This run uses the ASAP7 PDK with modified .lib files. The gates' delay, capacitance and power values were changed, so the results differ from those of the original ASAP7. The other PDK files (.lef, .gds, wire RC) are unchanged.

$ cat config.mk
export PLATFORM = asap7
export DESIGN_NAME = instr_fetch_unit
export DESIGN_NICKNAME = d
export VERILOG_FILES = /design/src/rtl/riscv_pkg.sv /design/src/rtl/instr_fetch_unit.sv
export SDC_FILE = /design/constraint.sdc
export NUM_CORES = 1
export LEC_CHECK = 0
export ABC_AREA = 1
export BUFFER_PORTS_ARGS = -buffer_cell BUFx2_ASAP7_75t_R
export CAP_MARGIN = 20
export CORE_MARGIN = 1
export CORE_UTILIZATION = 45
export CORNER = WC
export CTS_CLUSTER_SIZE = 14
export DETAILED_ROUTE_END_ITERATION = 8
export GPL_TIMING_DRIVEN = 0
export PLACE_DENSITY = 0.7
export SLEW_MARGIN = 40
export SYNTH_ARGS = -nofsm -noshare
export SYNTH_HDL_FRONTEND = slang
export SYNTH_SLANG_ARGS = --single-unit
export WC_NLDM_LIB_FILES = /design/modified/asap7sc7p5t_AO_RVT_SS_nldm_211120.lib /design/modified/asap7sc7p5t_INVBUF_RVT_SS_nldm_220122.lib /design/modified/asap7sc7p5t_OA_RVT_SS_nldm_211120.lib /design/modified/asap7sc7p5t_SIMPLE_RVT_SS_nldm_211120.lib /design/modified/asap7sc7p5t_SEQ_RVT_SS_nldm_220123.lib
$ cat constraint.sdc
# times in ps, capacitances in fF
create_clock -name clk -period 1235 [get_ports clk]
set_input_delay 61.75 -clock clk [delete_from_list [all_inputs] [get_ports clk]]
set_output_delay 61.75 -clock clk [all_outputs]
set_load 0.5 [all_outputs]
$ cat src/rtl/riscv_pkg.sv
// Shared fetch-side definitions: FSM state encoding and PC increment.
package riscv_pkg;

  typedef enum logic [1:0] {
    FETCH  = 2'd0,
    HALTED = 2'd1,
    FAULT  = 2'd2
  } fetch_state_e;

  localparam logic [31:0] PC_STEP = 32'd4;

  // Instruction fetch targets must be word aligned.
  function automatic logic pc_misaligned(input logic [31:0] pc);
    return pc[1:0] != 2'b00;
  endfunction

endpackage

$ cat src/rtl/instr_fetch_unit.sv
// Instruction fetch stage: a single output slot fed from a combinational
// instruction memory, with redirect, halt and sticky misalignment fault.
module instr_fetch_unit
  import riscv_pkg::*;
#(
  parameter int          ADDR_SIZE = 8,
  parameter int          INST_SIZE = 32,
  parameter logic [31:0] RESET_PC  = 32'h0000_0000
) (
  input  logic                 clk,
  input  logic                 rst_n,
  output logic [ADDR_SIZE-1:0] imem_addr,
  input  logic [INST_SIZE-1:0] imem_instr,
  output logic                 if_valid,
  input  logic                 if_ready,
  output logic [INST_SIZE-1:0] if_instr,
  output logic [31:0]          if_pc,
  input  logic                 redirect_valid,
  input  logic [31:0]          redirect_pc,
  input  logic                 halt_req,
  output logic                 misalign_err,
  output logic [31:0]          fetch_count
);

  fetch_state_e         state, state_nxt;
  logic [31:0]          fetch_pc, fetch_pc_nxt;
  logic                 vld_nxt;
  logic [INST_SIZE-1:0] instr_nxt;
  logic [31:0]          pc_out_nxt;
  logic                 err_nxt;
  logic                 accept;

  // Word address is the byte PC with the byte offset dropped; upper bits
  // simply fall off, so the memory index wraps on its own.
  assign imem_addr = fetch_pc[ADDR_SIZE+1:2];
  assign accept    = if_valid && if_ready;

  // Next state and datapath: redirect beats halt beats capture.
  always_comb begin
    state_nxt    = state;
    fetch_pc_nxt = fetch_pc;
    vld_nxt      = if_valid && !if_ready;
    instr_nxt    = if_instr;
    pc_out_nxt   = if_pc;
    err_nxt      = misalign_err;
    unique case (state)
      FETCH: begin
        if (redirect_valid) begin
          // Flush the slot; the consumer may still take it this cycle.
          vld_nxt = 1'b0;
          if (pc_misaligned(redirect_pc)) begin
            state_nxt = FAULT;
            err_nxt   = 1'b1;
          end else begin
            fetch_pc_nxt = redirect_pc;
          end
        end else if (halt_req) begin
          state_nxt = HALTED;
        end else if (!if_valid || if_ready) begin
          vld_nxt      = 1'b1;
          instr_nxt    = imem_instr;
          pc_out_nxt   = fetch_pc;
          fetch_pc_nxt = fetch_pc + PC_STEP;
        end
      end
      HALTED: begin
        if (redirect_valid && pc_misaligned(redirect_pc)) begin
          vld_nxt   = 1'b0;
          state_nxt = FAULT;
          err_nxt   = 1'b1;
        end else begin
          if (redirect_valid) begin
            vld_nxt      = 1'b0;
            fetch_pc_nxt = redirect_pc;
          end
          if (!halt_req) state_nxt = FETCH;
        end
      end
      FAULT: begin
        vld_nxt = 1'b0;
      end
      default: begin
        state_nxt = FETCH;
      end
    endcase
  end

  // State, fetch PC, output slot and handshake counter.
  always_ff @(posedge clk or negedge rst_n) begin
    if (!rst_n) begin
      state        <= FETCH;
      fetch_pc     <= RESET_PC;
      if_valid     <= 1'b0;
      if_instr     <= '0;
      if_pc        <= '0;
      misalign_err <= 1'b0;
      fetch_count  <= '0;
    end else begin
      state        <= state_nxt;
      fetch_pc     <= fetch_pc_nxt;
      if_valid     <= vld_nxt;
      if_instr     <= instr_nxt;
      if_pc        <= pc_out_nxt;
      misalign_err <= err_nxt;
      if (accept) fetch_count <= fetch_count + 32'd1;
    end
  end

endmodule
$ cat asap7_excerpts/config.mk
# Excerpt of asap7/config.mk
# The design's config.mk overrides what is set with ?=.
export DONT_USE_CELLS          = *x1p*_ASAP7* *xp*_ASAP7*
export DONT_USE_CELLS          += SDF* ICG*
export IO_PLACER_H             ?= M4
export IO_PLACER_V             ?= M5
export PLACE_DENSITY ?= 0.60
export MIN_ROUTING_LAYER       ?= M2
export MIN_CLK_ROUTING_LAYER   ?= M4
export MAX_ROUTING_LAYER       ?= M7
$ cat asap7_excerpts/tech.lef
# Excerpt of asap7/lef/asap7_tech_1x_201209.lef
LAYER M1
  TYPE ROUTING ;
  DIRECTION VERTICAL ;
  PITCH 0.036 ;
  WIDTH 0.018 ;
END M1
LAYER M2
  TYPE ROUTING ;
  DIRECTION HORIZONTAL ;
  WIDTH 0.018 ;
  PITCH 0.045 0.036 ;
END M2
LAYER M3
  TYPE ROUTING ;
  DIRECTION VERTICAL ;
  PITCH 0.036 ;
  WIDTH 0.018 ;
END M3
LAYER M4
  TYPE ROUTING ;
  DIRECTION HORIZONTAL ;
  PITCH 0.048 ;
  WIDTH 0.024 ;
END M4
LAYER M5
  TYPE ROUTING ;
  DIRECTION VERTICAL ;
  PITCH 0.048 ;
  WIDTH 0.024 ;
END M5
LAYER M6
  TYPE ROUTING ;
  DIRECTION HORIZONTAL ;
  PITCH 0.064 ;
  WIDTH 0.032 ;
END M6
LAYER M7
  TYPE ROUTING ;
  DIRECTION VERTICAL ;
  PITCH 0.064 ;
  WIDTH 0.032 ;
  TYPE ROUTING ;
  DIRECTION VERTICAL ;
END M7
# Excerpt of asap7/lef/asap7sc7p5t_28_R_1x_220121a.lef
SITE asap7sc7p5t
  CLASS CORE ;
  SIZE 0.054 BY 0.270 ;
END asap7sc7p5t
$ cat asap7_excerpts/setRC.tcl
# Excerpt of asap7/setRC.tcl
# kohm/um and fF/um, for estimates until the routed wires are extracted.
set_layer_rc -layer M2 -resistance 4.62311E-02 -capacitance 1.84542E-01
set_layer_rc -layer M3 -resistance 3.63251E-02 -capacitance 1.53955E-01
set_layer_rc -layer M4 -resistance 2.03083E-02 -capacitance 1.89434E-01
set_layer_rc -layer M5 -resistance 1.93005E-02 -capacitance 1.71593E-01
set_layer_rc -layer M6 -resistance 1.18619E-02 -capacitance 1.76146E-01
set_layer_rc -layer M7 -resistance 1.25311E-02 -capacitance 1.47030E-01
set_wire_rc -signal -resistance 3.23151E-02 -capacitance 1.73323E-01
set_wire_rc -clock -resistance 5.13971E-02 -capacitance 1.44549E-01
$ cat asap7_excerpts/modified/cells.lib
/* modified .lib: these are not the original PDK's values */
/* An excerpt, not the whole library; the values are the modified ones that the flow read. It holds,
   for a selection of cell families, the type with the most total area after synthesis of run 1.
   Some cells of the worst setup path after layout of run 1 are included. Delay tables are given for
   some arcs of that path, cut to the rows and columns near its slews and loads. Where several
   tables fit an arc's edges, the slowest sets its delay; tables that set no delay on this path are
   left out. Further tables are examples, with their first few index points only. All files have the
   units and conditions of the first. Everything else is left out. */
/* /design/modified/asap7sc7p5t_AO_RVT_SS_nldm_211120.lib (modified) */
library (asap7sc7p5t_AO_RVT_SS_nldm_211120) {
  delay_model : table_lookup;
  capacitive_load_unit (1,ff);
  leakage_power_unit : "1pW";
  time_unit : "1ps";
  voltage_unit : "1V";
  input_threshold_pct_fall : 50;
  input_threshold_pct_rise : 50;
  nom_voltage : 0.63;
  output_threshold_pct_fall : 50;
  output_threshold_pct_rise : 50;
  slew_lower_threshold_pct_fall : 10;
  slew_lower_threshold_pct_rise : 10;
  slew_upper_threshold_pct_fall : 90;
  slew_upper_threshold_pct_rise : 90;
  lu_table_template (delay_template_7x7_x1) {
    variable_1 : input_net_transition;
    variable_2 : total_output_net_capacitance;
  }
  power_lut_template (power_template_7x7_x1) {
    variable_1 : input_transition_time;
    variable_2 : total_output_net_capacitance;
  }
  cell (AO21x1_ASAP7_75t_R) {
    area : 0.08748;
    leakage_power () {
      value : 3861.28;
    }
    pin (Y) {
      direction : output;
      function : "(A1 * A2) + (B)";
      internal_power () {
        related_pin : "B";
        when : "(!A1 * !A2)";
        rise_power (power_template_7x7_x1) {
          index_1 ("5, 10");
          index_2 ("0.72, 1.44");
          values ( \
            "0.0999066, 0.103184", \
            "0.0970126, 0.100417" \
          );
        }
      }
    }
    pin (A1) {
      direction : input;
      capacitance : 0.668858;
      rise_capacitance : 0.668858;
      fall_capacitance : 0.659178;
    }
    pin (A2) {
      direction : input;
      capacitance : 0.686728;
      rise_capacitance : 0.686418;
      fall_capacitance : 0.686728;
    }
    pin (B) {
      direction : input;
      capacitance : 0.687883;
      rise_capacitance : 0.682943;
      fall_capacitance : 0.687883;
    }
  }
  cell (AOI21x1_ASAP7_75t_R) {
    area : 0.11664;
    pin (Y) {
      direction : output;
      function : "(!A1 * !B) + (!A2 * !B)";
      timing () {
        related_pin : "B";
        timing_sense : negative_unate;
        timing_type : combinational;
        when : "(A1 * !A2)";
        cell_rise (delay_template_7x7_x1) {
          index_1 ("20, 40, 80");
          index_2 ("1.44, 2.88, 5.76");
          values ( \
            "25.8834, 35.8518, 55.5287", \
            "32.4821, 42.5711, 62.3864", \
            "41.4047, 54.7788, 76.1913" \
          );
        }
      }
    }
    pin (A1) {
      direction : input;
      capacitance : 1.33828;
      rise_capacitance : 1.32705;
      fall_capacitance : 1.33828;
    }
    pin (A2) {
      direction : input;
      capacitance : 1.15096;
      rise_capacitance : 1.15096;
      fall_capacitance : 1.14803;
    }
    pin (B) {
      direction : input;
      capacitance : 1.38626;
      rise_capacitance : 1.38626;
      fall_capacitance : 1.38351;
    }
  }
}
/* /design/modified/asap7sc7p5t_INVBUF_RVT_SS_nldm_220122.lib (modified) */
library (asap7sc7p5t_INVBUF_RVT_SS_nldm_211120) {
  lu_table_template (delay_template_7x7_x1) {
    variable_1 : input_net_transition;
    variable_2 : total_output_net_capacitance;
  }
  cell (BUFx2_ASAP7_75t_R) {
    area : 0.0729;
    leakage_power () {
      value : 2319.66;
    }
    pin (Y) {
      direction : output;
      function : "A";
      timing () {
        related_pin : "A";
        timing_sense : positive_unate;
        timing_type : combinational;
        cell_fall (delay_template_7x7_x1) {
          index_1 ("20, 40, 80, 160");
          index_2 ("1.44, 2.88, 5.76");
          values ( \
            "44.1643, 50.3934, 60.9796", \
            "53.5855, 59.825, 70.3692", \
            "68.4554, 75.1083, 86.0583", \
            "87.8969, 95.263, 106.787" \
          );
        }
      }
    }
    pin (A) {
      direction : input;
      capacitance : 0.49637;
      rise_capacitance : 0.49637;
      fall_capacitance : 0.496248;
    }
  }
  cell (INVx1_ASAP7_75t_R) {
    area : 0.04374;
    leakage_power () {
      value : 1449.67;
    }
    pin (Y) {
      direction : output;
      function : "!A";
      timing () {
        related_pin : "A";
        timing_sense : negative_unate;
        timing_type : combinational;
        cell_rise (delay_template_7x7_x1) {
          index_1 ("5, 10");
          index_2 ("0.72, 1.44");
          values ( \
            "16.0964, 23.6897", \
            "18.9629, 26.6087" \
          );
        }
      }
    }
    pin (A) {
      direction : input;
      capacitance : 0.706095;
      rise_capacitance : 0.706095;
      fall_capacitance : 0.705297;
    }
  }
}
/* /design/modified/asap7sc7p5t_OA_RVT_SS_nldm_211120.lib (modified) */
library (asap7sc7p5t_OA_RVT_SS_nldm_211120) {
  lu_table_template (delay_template_7x7_x1) {
    variable_1 : input_net_transition;
    variable_2 : total_output_net_capacitance;
  }
  cell (OA21x2_ASAP7_75t_R) {
    area : 0.10206;
    pin (Y) {
      direction : output;
      function : "(A1 * B) + (A2 * B)";
      timing () {
        related_pin : "A1";
        timing_sense : positive_unate;
        timing_type : combinational;
        cell_rise (delay_template_7x7_x1) {
          index_1 ("40, 80");
          index_2 ("1.44, 2.88");
          values ( \
            "42.9738, 48.9088", \
            "53.6782, 59.7286" \
          );
        }
      }
    }
    pin (A1) {
      direction : input;
      capacitance : 0.513005;
      rise_capacitance : 0.508331;
      fall_capacitance : 0.513005;
    }
    pin (A2) {
      direction : input;
      capacitance : 0.542924;
      rise_capacitance : 0.542924;
      fall_capacitance : 0.542145;
    }
    pin (B) {
      direction : input;
      capacitance : 0.531608;
      rise_capacitance : 0.531608;
      fall_capacitance : 0.525547;
    }
  }
  cell (OAI21x1_ASAP7_75t_R) {
    area : 0.11664;
    leakage_power () {
      value : 3131.1;
    }
    pin (Y) {
      direction : output;
      function : "(!A1 * !A2) + (!B)";
    }
    pin (A1) {
      direction : input;
      capacitance : 1.02824;
      rise_capacitance : 1.02824;
      fall_capacitance : 1.01848;
    }
    pin (A2) {
      direction : input;
      capacitance : 0.874367;
      rise_capacitance : 0.874367;
      fall_capacitance : 0.872499;
    }
    pin (B) {
      direction : input;
      capacitance : 1.16756;
      rise_capacitance : 1.16664;
      fall_capacitance : 1.16756;
    }
  }
}
/* /design/modified/asap7sc7p5t_SIMPLE_RVT_SS_nldm_211120.lib (modified) */
library (asap7sc7p5t_SIMPLE_RVT_SS_nldm_211120) {
  lu_table_template (delay_template_7x7_x1) {
    variable_1 : input_net_transition;
    variable_2 : total_output_net_capacitance;
  }
  power_lut_template (power_template_7x7_x1) {
    variable_1 : input_transition_time;
    variable_2 : total_output_net_capacitance;
  }
  cell (AND2x2_ASAP7_75t_R) {
    area : 0.08748;
    leakage_power () {
      value : 4132.98;
    }
    pin (Y) {
      direction : output;
      function : "(A * B)";
      internal_power () {
        related_pin : "B";
        rise_power (power_template_7x7_x1) {
          index_1 ("5, 10, 20");
          index_2 ("1.44, 2.88, 5.76");
          values ( \
            "0.223545, 0.233286, 0.241936", \
            "0.220811, 0.229906, 0.238794", \
            "0.215094, 0.223518, 0.231909" \
          );
        }
      }
    }
    pin (A) {
      direction : input;
      capacitance : 0.56832;
      rise_capacitance : 0.56832;
      fall_capacitance : 0.555186;
    }
    pin (B) {
      direction : input;
      capacitance : 0.622793;
      rise_capacitance : 0.622158;
      fall_capacitance : 0.622793;
    }
  }
  cell (AND3x2_ASAP7_75t_R) {
    area : 0.10206;
    pin (Y) {
      direction : output;
      function : "(A * B * C)";
      timing () {
        related_pin : "C";
        timing_sense : positive_unate;
        timing_type : combinational;
        cell_rise (delay_template_7x7_x1) {
          index_1 ("80, 160");
          index_2 ("1.44, 2.88");
          values ( \
            "62.6904, 70.2903", \
            "74.4434, 82.5665" \
          );
        }
      }
    }
    pin (A) {
      direction : input;
      capacitance : 0.696046;
      rise_capacitance : 0.695828;
      fall_capacitance : 0.696046;
    }
    pin (B) {
      direction : input;
      capacitance : 0.647042;
      rise_capacitance : 0.647042;
      fall_capacitance : 0.634953;
    }
    pin (C) {
      direction : input;
      capacitance : 0.688622;
      rise_capacitance : 0.688622;
      fall_capacitance : 0.675176;
    }
  }
  cell (NAND2x1_ASAP7_75t_R) {
    area : 0.08748;
    leakage_power () {
      value : 1203.48;
    }
    pin (Y) {
      direction : output;
      function : "(!A) + (!B)";
      timing () {
        related_pin : "B";
        timing_sense : negative_unate;
        timing_type : combinational;
        cell_fall (delay_template_7x7_x1) {
          index_1 ("20, 40");
          index_2 ("0.72, 1.44, 2.88, 5.76");
          values ( \
            "17.8845, 22.6908, 31.0112, 47.5881", \
            "23.0851, 29.6851, 40.0753, 57.0265" \
          );
        }
      }
    }
    pin (A) {
      direction : input;
      capacitance : 0.989642;
      rise_capacitance : 0.989642;
      fall_capacitance : 0.954889;
    }
    pin (B) {
      direction : input;
      capacitance : 0.989155;
      rise_capacitance : 0.989057;
      fall_capacitance : 0.989155;
    }
  }
  cell (NOR2x1_ASAP7_75t_R) {
    area : 0.08748;
    leakage_power () {
      value : 2218.15;
    }
    pin (Y) {
      direction : output;
      function : "(!A * !B)";
    }
    pin (A) {
      direction : input;
      capacitance : 0.987215;
      rise_capacitance : 0.958747;
      fall_capacitance : 0.987215;
    }
    pin (B) {
      direction : input;
      capacitance : 1.00344;
      rise_capacitance : 1.00344;
      fall_capacitance : 1.00163;
    }
  }
  cell (NOR2x2_ASAP7_75t_R) {
    area : 0.1458;
    pin (Y) {
      direction : output;
      function : "(!A * !B)";
      timing () {
        related_pin : "B";
        timing_sense : negative_unate;
        timing_type : combinational;
        cell_rise (delay_template_7x7_x1) {
          index_1 ("20, 40, 80, 160");
          index_2 ("2.88, 5.76, 11.52");
          values ( \
            "33.0797, 47.4605, 75.8798", \
            "41.6983, 57.2031, 85.7332", \
            "52.6417, 73.4686, 105.388", \
            "65.6993, 93.6922, 136.155" \
          );
        }
      }
    }
    pin (A) {
      direction : input;
      capacitance : 1.90064;
      rise_capacitance : 1.84647;
      fall_capacitance : 1.90064;
    }
    pin (B) {
      direction : input;
      capacitance : 2.02358;
      rise_capacitance : 2.02358;
      fall_capacitance : 2.02094;
    }
  }
  cell (OR3x1_ASAP7_75t_R) {
    area : 0.08748;
    leakage_power () {
      value : 2006.91;
    }
    pin (Y) {
      direction : output;
      function : "(A) + (B) + (C)";
      timing () {
        related_pin : "A";
        timing_sense : positive_unate;
        timing_type : combinational;
        cell_rise (delay_template_7x7_x1) {
          index_1 ("5, 10, 20");
          index_2 ("0.72, 1.44");
          values ( \
            "21.1759, 26.5405", \
            "23.0956, 28.4866", \
            "26.924, 32.2864" \
          );
        }
      }
    }
    pin (A) {
      direction : input;
      capacitance : 0.61508;
      rise_capacitance : 0.61508;
      fall_capacitance : 0.614252;
    }
    pin (B) {
      direction : input;
      capacitance : 0.572211;
      rise_capacitance : 0.564826;
      fall_capacitance : 0.572211;
    }
    pin (C) {
      direction : input;
      capacitance : 0.572795;
      rise_capacitance : 0.562789;
      fall_capacitance : 0.572795;
    }
  }
  cell (TIEHIx1_ASAP7_75t_R) {
    area : 0.04374;
    leakage_power () {
      value : 2.04262;
    }
    pin (H) {
      direction : output;
      function : "1";
    }
  }
  cell (XOR2x2_ASAP7_75t_R) {
    area : 0.16038;
    leakage_power () {
      value : 7768.01;
    }
    pin (Y) {
      direction : output;
      function : "(A * !B) + (!A * B)";
      timing () {
        related_pin : "A";
        timing_sense : positive_unate;
        timing_type : combinational;
        when : "!B";
        cell_rise (delay_template_7x7_x1) {
          index_1 ("5, 10");
          index_2 ("1.44, 2.88, 5.76");
          values ( \
            "34.6644, 41.0715, 52.111", \
            "36.1929, 42.5863, 53.618" \
          );
        }
      }
    }
    pin (A) {
      direction : input;
      capacitance : 0.974343;
      rise_capacitance : 0.901033;
      fall_capacitance : 0.974343;
    }
    pin (B) {
      direction : input;
      capacitance : 1.03633;
      rise_capacitance : 1.03633;
      fall_capacitance : 1.02712;
    }
  }
}
/* /design/modified/asap7sc7p5t_SEQ_RVT_SS_nldm_220123.lib (modified) */
library (asap7sc7p5t_SEQ_RVT_SS_nldm_220123) {
  lu_table_template (delay_template_7x7) {
    variable_1 : input_net_transition;
    variable_2 : total_output_net_capacitance;
  }
  power_lut_template (passive_power_template_7x1) {
    variable_1 : input_transition_time;
  }
  cell (DFFASRHQNx1_ASAP7_75t_R) {
    area : 0.37908;
    leakage_power () {
      value : 7608.34;
    }
    pin (QN) {
      direction : output;
      function : "IQN";
      timing () {
        related_pin : "CLK";
        timing_sense : non_unate;
        timing_type : rising_edge;
        cell_rise (delay_template_7x7) {
          index_1 ("10, 20, 40, 80");
          index_2 ("2.88, 5.76, 11.52");
          values ( \
            "91.9558, 112.708, 148.788", \
            "95.4227, 116.175, 152.251", \
            "101.857, 122.617, 158.751", \
            "111.996, 132.756, 168.881" \
          );
        }
      }
    }
    pin (CLK) {
      direction : input;
      capacitance : 0.577196;
      rise_capacitance : 0.577196;
      fall_capacitance : 0.576417;
      internal_power () {
        when : "(!D * !RESETN * !SETN * !QN)";
        rise_power (passive_power_template_7x1) {
          index_1 ("5, 10, 20");
          values ( \
            "0.309911, 0.307616, 0.303981" \
          );
        }
      }
    }
    pin (D) {
      direction : input;
      capacitance : 0.701989;
      rise_capacitance : 0.701989;
      fall_capacitance : 0.693852;
    }
    pin (RESETN) {
      direction : input;
      capacitance : 0.936353;
      rise_capacitance : 0.936353;
      fall_capacitance : 0.932418;
    }
    pin (SETN) {
      direction : input;
      capacitance : 1.36513;
      rise_capacitance : 1.36513;
      fall_capacitance : 1.36445;
    }
    ff (IQN,IQNN) {
      clear : "!SETN";
      clocked_on : "CLK";
      next_state : "!D";
      preset : "!RESETN";
    }
  }
}
# results with the modified .lib
---- Yosys cells after proc, flatten, opt, wreduce, memory -nomap -nowiden ----
Index checks and enable logic that the tools add are counted.
cells by class
  add/sub/neg operators ................... 2
  eq/ne operators ......................... 13
  muxes and demuxes ....................... 23
  bitwise gates (word level) .............. 3
  reduce and logical (&&, ||, !) cells .... 13
operator list
  kind                                                              count
  32-bit 2-to-1 mux                                                 6
  32-bit case mux with 2 select lines                               1
  32-bit by 1-bit adder with 32-bit output (second input constant)  1
  32-bit by 3-bit adder with 32-bit output (second input constant)  1
  3-bit inequality test (second input constant)                     6
  4-bit AND reduction                                               3
  2-bit 2-to-1 mux                                                  5
  2-bit inequality test (second input constant)                     5
  1-bit 2-to-1 mux                                                  8
  2-bit case mux with 3 select lines                                1
  6-bit AND reduction                                               1
  2-bit nonzero test                                                2
  1-bit logical AND                                                 3
  1-bit inverter                                                    3
  1-bit case mux with 3 select lines                                1
  2-bit by 1-bit == test with 1-bit output (second input constant)  1
  2-bit == test (second input constant)                             1
  1-bit zero test                                                   2
  2-bit zero test                                                   1
  1-bit case mux with 2 select lines                                1
  1-bit logical OR                                                  1
word-level totals
  register bits after elaboration ......... 132
  input port bits ......................... 69
  output and inout bits ................... 106
  word-level logic and storage cells ...... 61

---- Logic depth before layout (Yosys ltp) ----
Gate-level depths: netlist of run 1.
  depth after elaboration ................. 6
  gate-level depth with buffers ........... 9
  gate-level depth less buffers ........... 8

---- Least setup slack after synthesis of run 1 ----
No wires, ideal clock.
  kind .................................... reg-to-reg
  start point ............................. reg if_valid
  end point ............................... reg fetch_count[25]
  arrival time ............................ 485.9 ps
  required time ........................... 1,202.2 ps
  path slack .............................. 716.3 ps
  cell stages (with the launch flop) ...... 8
  path buffers ............................ 0
  clock period less this slack ............ 518.7 ps
  path through ............................ DFFASRHQNx1 INVx1 NAND2x1 NOR2x2 AND2x2 AND3x1 NAND2x1 XOR2x2
between the ends
  word-level cells in the longest chain between the ends .. 1
ends and longest elaborated chain
  item                    RTL line                 source
  from (decl)             instr_fetch_unit.sv:14   output logic if_valid,
  from (signal assigned)  instr_fetch_unit.sv:101  if_valid <= vld_nxt;
  1-bit logical AND       instr_fetch_unit.sv:36   assign accept = if_valid && if_ready;
  to (signal assigned)    instr_fetch_unit.sv:105  if (accept) fetch_count <= fetch_count + 32'd1;
  to (decl)               instr_fetch_unit.sv:22   output logic [31:0] fetch_count
Every way passes these cells.
A chain may end at the register's enable or synchronous reset.

---- Worst setup path after layout of run 1 ----
  start point ............................. reg state[1]
  end point ............................... reg fetch_pc[7]
between the ends
  word-level cells in the longest chain between the ends .. 3
ends and longest elaborated chain
  item                                                                                RTL line                 source
  from (decl)                                                                         instr_fetch_unit.sv:25   fetch_state_e state, state_nxt;
  from (signal assigned)                                                              instr_fetch_unit.sv:99   state <= state_nxt;
  2-bit by 1-bit == test with 1-bit output / 2-bit zero test (equally long branches)  instr_fetch_unit.sv:46   unique case (state)
  2-bit inequality test (no source line) (tied with other cells)                      n/a
  6-bit AND reduction (no source line)                                                n/a
  to (signal assigned)                                                                instr_fetch_unit.sv:100  fetch_pc <= fetch_pc_nxt;
  to (decl)                                                                           instr_fetch_unit.sv:26   logic [31:0] fetch_pc, fetch_pc_nxt;
Parallel ways exist; a longest one is shown, timed or not.

---- Use of the excerpt's cells after synthesis of run 1 ----
instances and area
  cell              count  area (µm²)
  DFFASRHQNx1       132    50.039
  AND2x2            116    10.148
  AO21x1            99     8.661
  OAI21x1           58     6.765
  NOR2x1            70     6.124
  INVx1             132    5.774
  XOR2x2            28     4.491
  NAND2x1           42     3.674
  BUFx2             36     2.624
  AOI21x1           19     2.216
  OA21x2            16     1.633
  OR3x1             17     1.487
  NOR2x2            4      0.583
  AND3x2            1      0.102
  TIEHIx1           1      0.044
  other types (15)  77     8.179
  all cells         848    112.543

---- Cell delays on the worst setup path of the routed design of run 1 ----
Extracted parasitics: loads include the wires, and delays are computed at the effective capacitance, not at the whole load.
launch
  kind .................................... reg-to-reg
  clock arrival at the launching flip-flop .. 172.8 ps
arc by arc
  cell         timing arc  transitions   input wire delay (ps)  input transition (ps)  load (fF)  arc delay (ps)
  DFFASRHQNx1  CLK to QN   rise to rise  0.0                    35.4                   4.87       114.4
  AND3x2       C to Y      rise to rise  0.5                    86.0                   2.42       68.7
  NAND2x1      B to Y      rise to fall  0.3                    34.9                   2.66       36.2
  NOR2x2       B to Y      fall to rise  0.2                    44.8                   8.34       71.2
  NOR2x1       B to Y      rise to fall  0.4                    117.1                  3.25       87.9
  BUFx2        A to Y      fall to fall  0.5                    104.4                  2.43       79.0
  BUFx2        A to Y      fall to fall  0.4                    31.5                   3.90       59.3
  AOI21x1      B to Y      fall to rise  0.5                    37.3                   1.73       33.6
  OA21x2       A1 to Y     rise to rise  0.2                    51.0                   0.76       43.1
end of the path
  arrival time ............................ 769.0 ps
  required time ........................... 1,378.9 ps
  path slack .............................. 609.9 ps

# results with the modified .lib
==> results.ini, run 1 <==
[status]
status=complete, no violations

[clock_tree]
cts.clk_slew.worst_paths_ps=35
clockBufferDepth=2
cts.sinks=132
cts_root_buf=BUFx4
cts_tree=done
htree_levels=4
cts_made_buffers=17
clk_latency_ps=175

[layout]
finalNetCount=1389
fillers=1395
fin_area_um2=152
n_antenna_cell=0
syn2layout_area_growth_pct=35.2
drive_above_1_share_pct=42.8
utilization_pct=61.6

[worst_setup_path]
crit_type=flip-flop to flip-flop
crit_required_ps=1379
reg2reg_slack_ps=610
crit_path_max_fanout=10
critPathLaunch=state[1]$_DFFE_PN0P_
cpLargestDelayFamily=simple AND/OR/NAND/NOR gates
cpMaxStageDelayCell=DFFASRHQNx1
crit_top_cell=BUFx2
path_cells=AND3x2 -> NAND2x1 -> NOR2x2 -> NOR2x1 -> BUFx2 -> BUFx2 -> AOI21x1 -> OA21x2
critPathMaxStageDelay_ps=114
crit_buf_inv=2
r2r-start=state[1]$_DFFE_PN0P_
cp-end-kind=flip-flop
cp-start-kind=flip-flop
crit_arrival_ps=769

[logic_synthesis]
avgSynthCellArea_um2=0.133
yosysUniqueCellTypes=30
synth-seq-cells=132
netlist_instances=848
synth_warnings=1
synth_seq_area_share_pct=44.5
synth_area_um2=113

[place]
io_buffers=174
hpwl_mm=1.98
place.gp.congestion=0.554
placed_area_um2=136

[pwr]
total_power_uw=248
vdd_drop_max_mv=1.13
power.leakage_nw=3410
powerDensity_nw_per_um2=1630

[detailed_routing]
dr_wl_m3_mm=1.38
m2Wirelength_um=951
firstDrtPassIters=4
vias_per_cell=6.11
dr_wl_m4_um=185
post_drt_wl_per_cell_um=1.80
ant_nets=0
via_count=8851
drt_wl_total_mm=2.61
first_iter_violations=114
route.detailed.drc=0

[sta]
fin_skew_ps=13.1
rsz0062_at_grt=false
tns_ps=0
slew_headroom_pct=49.1
hold_slack_ps=7.93
period_minus_slack_ps=625
period_share_pct=50.6
max_freq_ghz=1.60
slew_violations=0
hold_viol_final=0
setup_viol=0
tightest_slew_ps=163

[floorplan]
start_util_pct=45.6
fp.dieArea_um2=317
die_h_um=17.8
core-area_um2=247
fp.dieW_um=17.8
rows=58
io_pins=175

[grt]
grt_pass1_wl_mm=4.22
grt_usage_pct=10.2
grt_max_degree=28
grt_pass1_vias=8633
gr-total-overflow=0

[min_path]
min-delay-start=redirect_pc[0]
min_path_type=input pin to flip-flop

[run]
drv_cap=0

-- through the flow --
step           cells  setup WS (ps)
6_report        1449            610
5_1_grt         1449            589
3_3_place_gp    1269            452
3_5_place_dp    1276            591
4_1_cts         1449            607
2_1_floorplan    979            716
-- worst register-to-register path: stages, from the launching register on --
cell and delay (ps):
DFFASRHQNx1 114, AND3x2 69, NAND2x1 36, NOR2x2 71, NOR2x1 88, BUFx2 79
BUFx2 60, AOI21x1 34, OA21x2 43
-- where the power goes --
part	internal, mW	leakage (nW)	switching [mW]
sequential	0.0937	565	0
combinational	0.00983	2690	0.00980
clock	0.0785	152	0.0529
total	0.182	3410	0.0627
-- cell usage after synthesis --
library cell | number | share of area (%)
AND2x2 | 116 | 9.0
AND3x1 | 35 | 2.7
AND3x2 | 1 | 0.091
AND4x1 | 13 | 1.2
AO21x1 | 99 | 7.7
AO22x1 | 1 | 0.12
AO32x1 | 1 | 0.10
AOI21x1 | 19 | 2.0
AOI22x1 | 3 | 0.39
BUFx2 | 36 | 2.3
BUFx4f | 2 | 0.21
BUFx6f | 3 | 0.39
DFFASRHQNx1 | 132 | 44
INVx1 | 132 | 5.1
INVx2 | 2 | 0.10
NAND2x1 | 42 | 3.3
NAND2x2 | 1 | 0.13
NAND3x1 | 2 | 0.29
NAND3x2 | 1 | 0.26
NOR2x1 | 70 | 5.4
NOR2x2 | 4 | 0.52
OA21x2 | 16 | 1.5
OA22x2 | 1 | 0.13
OAI21x1 | 58 | 6.0
OAI22x1 | 6 | 0.78
OR2x2 | 5 | 0.39
OR3x1 | 17 | 1.3
OR4x1 | 1 | 0.091
TIEHIx1 | 1 | 0.039
XOR2x2 | 28 | 4.0
-- cells by family (layout without fill, tap and decap cells) --
family | Yosys count | in the layout | synth area share, %
other | 1 | 132 | 0.0389
xor gates and xnor gates | 28 | 28 | 3.99
buffers and inverters | 175 | 529 | 8.16
and+or+nand+nor | 308 | 308 | 24.7
DFF | 132 | 132 | 44.5
AOI/OAI and AO/OA | 204 | 204 | 18.6
-- state kept, by name, summed over array words and instances, names as in the netlist --
| register | cells |
|---|---|
| misalign_err | 1 |
| if_pc | 32 |
| fetch_count | 32 |
| if_instr | 32 |
| if_valid | 1 |
| state | 2 |
| fetch_pc | 32 |
-- layout by cell type (no fill, tap or decap), types with 2 or more instances in the layout --
cell         synthesis  layout
INVx2                2       2
BUFx4f               2       2
OR2x2                5       5
NOR2x1              70      70
AND3x1              35      35
TIEHIx1              1     132
NAND2x1             42      42
OAI21x1             58      58
DFFASRHQNx1        132     132
OR3x1               17      17
BUFx2               36     352
AND4x1              13      13
NAND3x1              2       2
NOR2x2               4       4
BUFx16f              0       5
INVx3                0       2
XOR2x2              28      28
BUFx6f               3       3
INVx4                0       4
OA21x2              16      16
AOI22x1              3       3
INVx1              132     132
BUFx24               0       2
AOI21x1             19      19
BUFx10               0      16
OAI22x1              6       6
INVx6                0       3
INVx5                0       2
AO21x1              99      99
AND2x2             116     116
-- per-layer routing --
layer  vias to the layer above  GRT usage [%]  part of all wire, %
M7                           -              0                    0
M6                           0              0                    0
M5                           0           2.78                  3.4
M4                         124           2.26                  7.1
M3                         431           22.2                   53
M2                        4805           22.5                   36
M1                        3491              -                    -
-- repair_timing --
action	CTS	global route
endpoints found under the hold margin	120	0
hold buffers	141	0
resized for setup	0	0
setup buffers	0	0
endpoints found under the setup margin	0	0
-- area by class of cell --
type | count | area [um2] | share of cell area, %
multi-input combinational | 540 | 53.3 | 35.0
tie | 132 | 5.77 | 3.79
sequential | 132 | 50.0 | 32.9
buffer | 41 | 3.30 | 2.17
timing repair buffer | 322 | 24.8 | 16.3
inverter | 134 | 5.89 | 3.87
clock buffer | 20 | 4.33 | 2.85
clock inverter | 12 | 1.37 | 0.901
tap | 116 | 3.38 | 2.22
-- final timing paths --
check	to	cells after the start
max	fetch_pc[7]$_DFFE_PN0P_	8
min	state[0]$_DFFE_PN0P_	5
max reg2reg	fetch_pc[7]$_DFFE_PN0P_	8
min reg2reg	misalign_err$_DFFE_PN0P_	1
max in group asynchronous	fetch_count[15]$_DFFE_PN0P_	7
min in group asynchronous	if_pc[27]$_DFFE_PN0P_	4
No activity file was read; power rests on OpenSTA's default activity.
==> run 2, diff against run 1 <==
- clock period: 1235 -> 580 ps (I/O delays scaled with it)
# results with the modified .lib
==> run 2 against run 1 <==
Wire length grew 3.7%. Via count grew 3.5%. Largest cell class unchanged. Highest routed layer unchanged. Sequential cell count unchanged. First-iteration DRC count is the same. Critical path type unchanged. Critical endpoint is now if_instr[8]$_DFFE_PN0P_. Sequential power up 110%.
==> results.ini, run 2 (synthesis gave the netlist of run 1 again) <==
[worst_setup_path]
cp-start-kind=flip-flop
crit_type=flip-flop to flip-flop
crit_top_cell=BUFx2
cpMaxStageDelayCell=DFFASRHQNx1
crit_required_ps=722  ; -657 ps
crit_buf_inv=3  ; +1
cpLargestDelayFamily=simple AND/OR/NAND/NOR gates
reg2reg_slack_ps=10  ; -600 ps
crit_path_max_fanout=10  ; unchanged
crit_arrival_ps=711  ; -58 ps
cp-end-kind=flip-flop
path_cells=AND3x2 -> NAND2x1 -> NOR2x2 -> BUFx3 -> BUFx2 -> AND2x2 -> BUFx2 -> AO21x1
critPathMaxStageDelay_ps=114  ; about the same

[place]
io_buffers=174  ; unchanged
dp.cells=1276  ; unchanged
placed_area_um2=136  ; unchanged
place.gp.congestion=0.554  ; unchanged
hpwl_mm=1.98  ; unchanged

[sta]
period_share_pct=98.2  ; +48 points
max_freq_ghz=1.76  ; +9.7%
slew_headroom_pct=48.9  ; -0.14 points
hold_viol_final=0  ; unchanged
fin_skew_ps=13.2  ; +0.128 ps
tightest_slew_ps=163  ; +0.462 ps
period_minus_slack_ps=570  ; -55.4 ps
setup_viol=0  ; unchanged
rsz0062_at_grt=true
slew_violations=0  ; unchanged

[status]
status=complete, no violations

[detailed_routing]
firstDrtPassIters=4  ; unchanged
first_iter_violations=114  ; unchanged
via_count=9162  ; +3.5%
route.detailed.drc=0  ; unchanged
ant_nets=0  ; unchanged
post_drt_wl_per_cell_um=1.79  ; -0.51%
vias_per_cell=6.07  ; -0.67%
drt_wl_total_mm=2.71  ; +3.7%

[grt]
grt_pass1_wl_mm=4.37  ; +3.6%
gr-max-usage-layer=M2
grt_usage_pct=10.6  ; +0.36 points
grt_util_m3_pct=23.2  ; +1.0 points
gr-usage-m4_pct=2.17  ; -0.086 points
gr-total-overflow=0  ; unchanged
grt_max_degree=28  ; unchanged
grtUsagem2_pct=23.2  ; +0.65 points
grt_pass1_vias=8910  ; +3.2%

[floorplan]
core-area_um2=247  ; unchanged
fp.dieArea_um2=317  ; unchanged
io_pins=175  ; unchanged
fp.dieW_um=17.8  ; unchanged
rows=58  ; unchanged
start_util_pct=45.6  ; unchanged
die_h_um=17.8  ; unchanged

[clock_tree]
cts_tree=done
cts_root_buf=BUFx4
htree_levels=4  ; unchanged
cts.sinks=132  ; unchanged
clockBufferDepth=2  ; unchanged
cts.clk_slew.worst_paths_ps=36  ; about the same
cts_made_buffers=17  ; unchanged
clk_latency_ps=175  ; about the same

[layout]
fin_cells=1510  ; +4.2%
mostFrequentLayoutCells=BUFx2, DFFASRHQNx1, TIEHIx1
n_antenna_cell=0  ; unchanged
fin_area_um2=157  ; +3.1%
final_common_cell=BUFx2
syn2layout_area_growth_pct=39.4
drive_above_1_share_pct=45.6  ; +2.8 points
finalNetCount=1450  ; +4.4%

[min_path]
min_path_type=input pin to flip-flop

[pwr]
powerDensity_nw_per_um2=3380  ; +110%
power.leakage_nw=3520  ; +3.3%
vdd_drop_max_mv=2.20  ; +94%
total_power_uw=530  ; +110%

[run]
drv_cap=0  ; unchanged

[run 2: changes by cell type in the layout (fill, tap and decap cells not counted), moves of 2 or more]
cell / previous run / this run
BUFx2: 352 / 409
BUFx3: 1 / 5
NOR2x1: 70 / 68
NOR2x2: 4 / 6
[run 2: cell type report]
type / instances / area, um2
inverters: 134 / 5.90
fillers: 1378 / 90.0
repair buffers: 383 / 29.3
flip-flops and latches: 132 / 50.0
well taps: 116 / 3.38
clock inverters: 12 / 1.37
multi-input cells: 540 / 53.5
clock buffers: 20 / 4.33
plain buffers: 41 / 3.37
tie cells: 132 / 5.77
[run 2: per-stage QoR]
stage / TNS [ps] / worst slack, ps / utilization, % / hold slack (ps)
CTS: 0 / 6.33 / 63.3 / 0.175
global placement: -21026 / -170 / 54.4 / 79.3
detailed placement: -56.4 / -36.8 / 55.2 / 44.9
global route: -25.9 / -4.71 / 63.5 / 0.545
finish: 0 / 10.3 / 63.5 / 4.70
floorplan: 0 / 61.3 / - / 2.73
[run 2: worst paths after layout]
check	start	endpoint	depth (start not counted)
max reg2reg	state[1]$_DFFE_PN0P_	if_instr[8]$_DFFE_PN0P_	8
max	state[1]$_DFFE_PN0P_	if_instr[8]$_DFFE_PN0P_	8
min	redirect_pc[9]	fetch_pc[9]$_DFFE_PN0P_	6
min reg2reg	misalign_err$_DFFE_PN0P_	misalign_err$_DFFE_PN0P_	1
max in group asynchronous	rst_n	fetch_count[15]$_DFFE_PN0P_	8
min in group asynchronous	rst_n	if_pc[27]$_DFFE_PN0P_	5
[run 2: worst reg2reg max path: stages, from the launching register on]
cell and delay, ps:
DFFASRHQNx1 114, AND3x2 69, NAND2x1 37, NOR2x2 43
BUFx3 68, BUFx2 88, AND2x2 54, BUFx2 37
AO21x1 28
[run 2: report_power, final]
| part | switching, mW | internal, mW | total [mW] |
|---|---|---|---|
| Sequential | 0 | 0.199 | 0.200 |
| Combinational | 0.0221 | 0.0248 | 0.0498 |
| Clock | 0.113 | 0.167 | 0.280 |
[run 2: repair_timing]
action,in CTS,in global routing
pin swaps,0,0
gates resized for setup,1,8
cloned,0,0
setup buffers,1,0
hold endpoints to repair,183,4
setup endpoints to repair,3,28
hold buffers,197,4
[run 2: routing by layer]
metal,wire length [um],share of wire [%]
M3,1450,54
M7,0,0
M5,94,3.5
M4,182,6.7
M6,0,0
M2,978,36
==> run 3, diff against run 2 <==
- CORE_MARGIN: 1 -> 1.2
# results with the modified .lib
==> run 3 against run 2 <==
Setup slack better by 0.17 ps. Largest power group unchanged. Critical path type unchanged. Global-route usage shrank 0.24 points. Via count is 1.5% higher. Largest cell class unchanged.
==> results.ini, run 3 (synthesis gave the netlist of run 1 again) <==
[sta]
slew_headroom_pct=47.7  ; -1.2 points
period_minus_slack_ps=570  ; -0.174 ps
period_share_pct=98.2  ; about the same
max_freq_ghz=1.76  ; about the same
slew_violations=0  ; unchanged
setup_viol=0  ; unchanged
hold_slack_ps=5.54  ; +0.837 ps
fin_skew_ps=13.4  ; +0.247 ps
fin_ws_ps=10.4  ; +0.174 ps
tightest_slew_ps=167  ; +3.76 ps
tns_ps=0  ; unchanged
hold_viol_final=0  ; unchanged

[pwr]
internal-power_uw=406  ; +3.7%
sw_frac_of_total_pct=24.2  ; -1.3 points
powerDensity_nw_per_um2=3440  ; +1.8%
total_power_uw=540  ; +1.9%
power.leakage_nw=3530  ; +0.23%
clockPowerShare_pct=53.7  ; +0.8 points
vdd_drop_max_mv=1.73  ; -21%
seq_power_share_pct=37.1  ; -0.6 points
pwr-share-comb_pct=9.3  ; about the same
switchingPower_uw=130  ; -3.5%

[min_path]
min_path_type=input pin to flip-flop
min-delay-start=if_ready

[layout]
fin_cells=1511  ; +0.066%
utilization_pct=63.6  ; about the same
fin_area_um2=157  ; about the same
drive_above_1_share_pct=45.5  ; about the same
n_antenna_cell=0  ; unchanged
mostFrequentLayoutCells=BUFx2, INVx1, DFFASRHQNx1, TIEHIx1, AND2x2
finalNetCount=1451  ; +0.069%
syn2layout_area_growth_pct=39.5  ; about the same
final_common_cell=BUFx2

[worst_setup_path]
cp-end-kind=flip-flop
rr_worst_depth=7  ; -1
crit_path_max_fanout=7  ; -3
r2r-start=fetch_pc[2]$_DFFE_PN0P_
critPathLaunch=fetch_pc[2]$_DFFE_PN0P_
r2r_end=fetch_pc[29]$_DFFE_PN0P_
endpoint=fetch_pc[29]$_DFFE_PN0P_
crit_arrival_ps=709  ; -2 ps
crit_type=flip-flop to flip-flop
reg2reg_slack_ps=10  ; about the same
cp-start-kind=flip-flop
crit_required_ps=720  ; -2 ps

[grt]
gr-total-overflow=0  ; unchanged
grt_pass1_vias=8846  ; -0.72%
grt_max_degree=28  ; unchanged
grt_usage_pct=10.3  ; -0.24 points
grt_pass1_wl_mm=4.37  ; -0.11%

[detailed_routing]
post_drt_wl_per_cell_um=1.85  ; +3.1%
ant_nets=0  ; unchanged
firstDrtPassIters=4  ; unchanged
vias_per_cell=6.16  ; +1.5%
route.detailed.drc=0  ; unchanged
via_count=9304  ; +1.5%
drt_wl_total_mm=2.79  ; +3.2%
first_iter_violations=146  ; +28%

[floorplan]
fp.dieW_um=18.2  ; +2.2%
die_h_um=18.2  ; +2.2%
rows=58  ; unchanged
core-area_um2=247  ; unchanged
start_util_pct=45.6  ; unchanged
fp.dieArea_um2=332  ; +4.5%
io_pins=175  ; unchanged

[clock_tree]
cts_made_buffers=17  ; unchanged
clockBufferDepth=2  ; unchanged
cts_root_buf=BUFx4
cts.clk_slew.worst_paths_ps=37  ; about the same
cts_tree=done
htree_levels=4  ; unchanged
cts.sinks=132  ; unchanged
clk_latency_ps=175  ; about the same

[place]
placed_area_um2=136  ; unchanged
place.gp.congestion=0.555  ; +0.23%
hpwl_mm=2.03  ; +2.1%
pre_cts_ws_ps=-43.1  ; -6.31 ps
dp.cells=1276  ; unchanged
io_buffers=174  ; unchanged

[status]
status=complete, no violations

[run]
drv_cap=0  ; unchanged

[run 3: changes by cell type in the layout (fill, tap and decap cells not counted)]
cell,change
BUFx3,+5
BUFx2,-3
INVx6,-3
INVx3,+2
INVx4,-2
INVx5,+2
BUFx24,+1
CKINVDCx5p33,-1
INVx1,+1
INVx2,-1
[run 3: how the worst min path moves through the flow]
stage                                       end  slack [ps]  depth (start not counted)
floorplan            fetch_count[0]$_DFFE_PN0P_           3                          0
global placement        fetch_pc[4]$_DFFE_PN0P_          79                          3
detailed placement     if_instr[23]$_DFFE_PN0P_          49                          1
CTS                    if_instr[22]$_DFFE_PN0P_         0.3                          5
global route        fetch_count[29]$_DFFE_PN0P_         0.2                          5
finish              fetch_count[27]$_DFFE_PN0P_           6                          5
[run 3: cell type report]
cell class	instances	area, um2
Buffer	41	3.38
Sequential cell	132	50.0
Fill cell	1356	89.9
Tie cell	132	5.77
Clock inverter	10	0.875
Clock buffer	22	4.86
Tap cell	116	3.38
Timing Repair Buffer	384	29.4
Inverter	134	5.89
Multi-Input combinational cell	540	53.5
[run 3: what timing repair did]
item	in CTS	in global routing
resized for setup	1	8
setup buffers	2	1
hold buffers	191	8
cloned	0	1
endpoints found under the hold margin	210	8
pin swaps	0	0
endpoints found under the setup margin	3	33
[run 3: critical path, cell delays in order (launching register included)]
cell and delay [ps]:
DFFASRHQNx1 124, NOR2x2 79, AND2x2 72, AND3x1 82, INVx1 84, OAI21x1 42
AOI21x1 26, OAI21x1 26
[run 3: power by group through the flow]
stage                     Combinational, mW  Clock [mW]  Sequential (mW)
after global placement               0.0271           0            0.208
after global routing                 0.0522       0.299            0.200
after floorplan                      0.0131           0            0.206
after CTS                            0.0483       0.292            0.200
after detailed placement             0.0307           0            0.206
final                                0.0499       0.290            0.200
[run 3: per-layer routing]
layer / wire, um / part of all wire (%) / vias up / track usage (%)
M6: 0 / 0 / 0 / 0
M5: 95 / 3.4 / 0 / 2.31
M1: - / - / 3615 / -
M2: 983 / 35 / 5036 / 22.3
M3: 1480 / 53 / 526 / 23.1
M7: 0 / 0 / - / 0
M4: 228 / 8.2 / 127 / 2.48
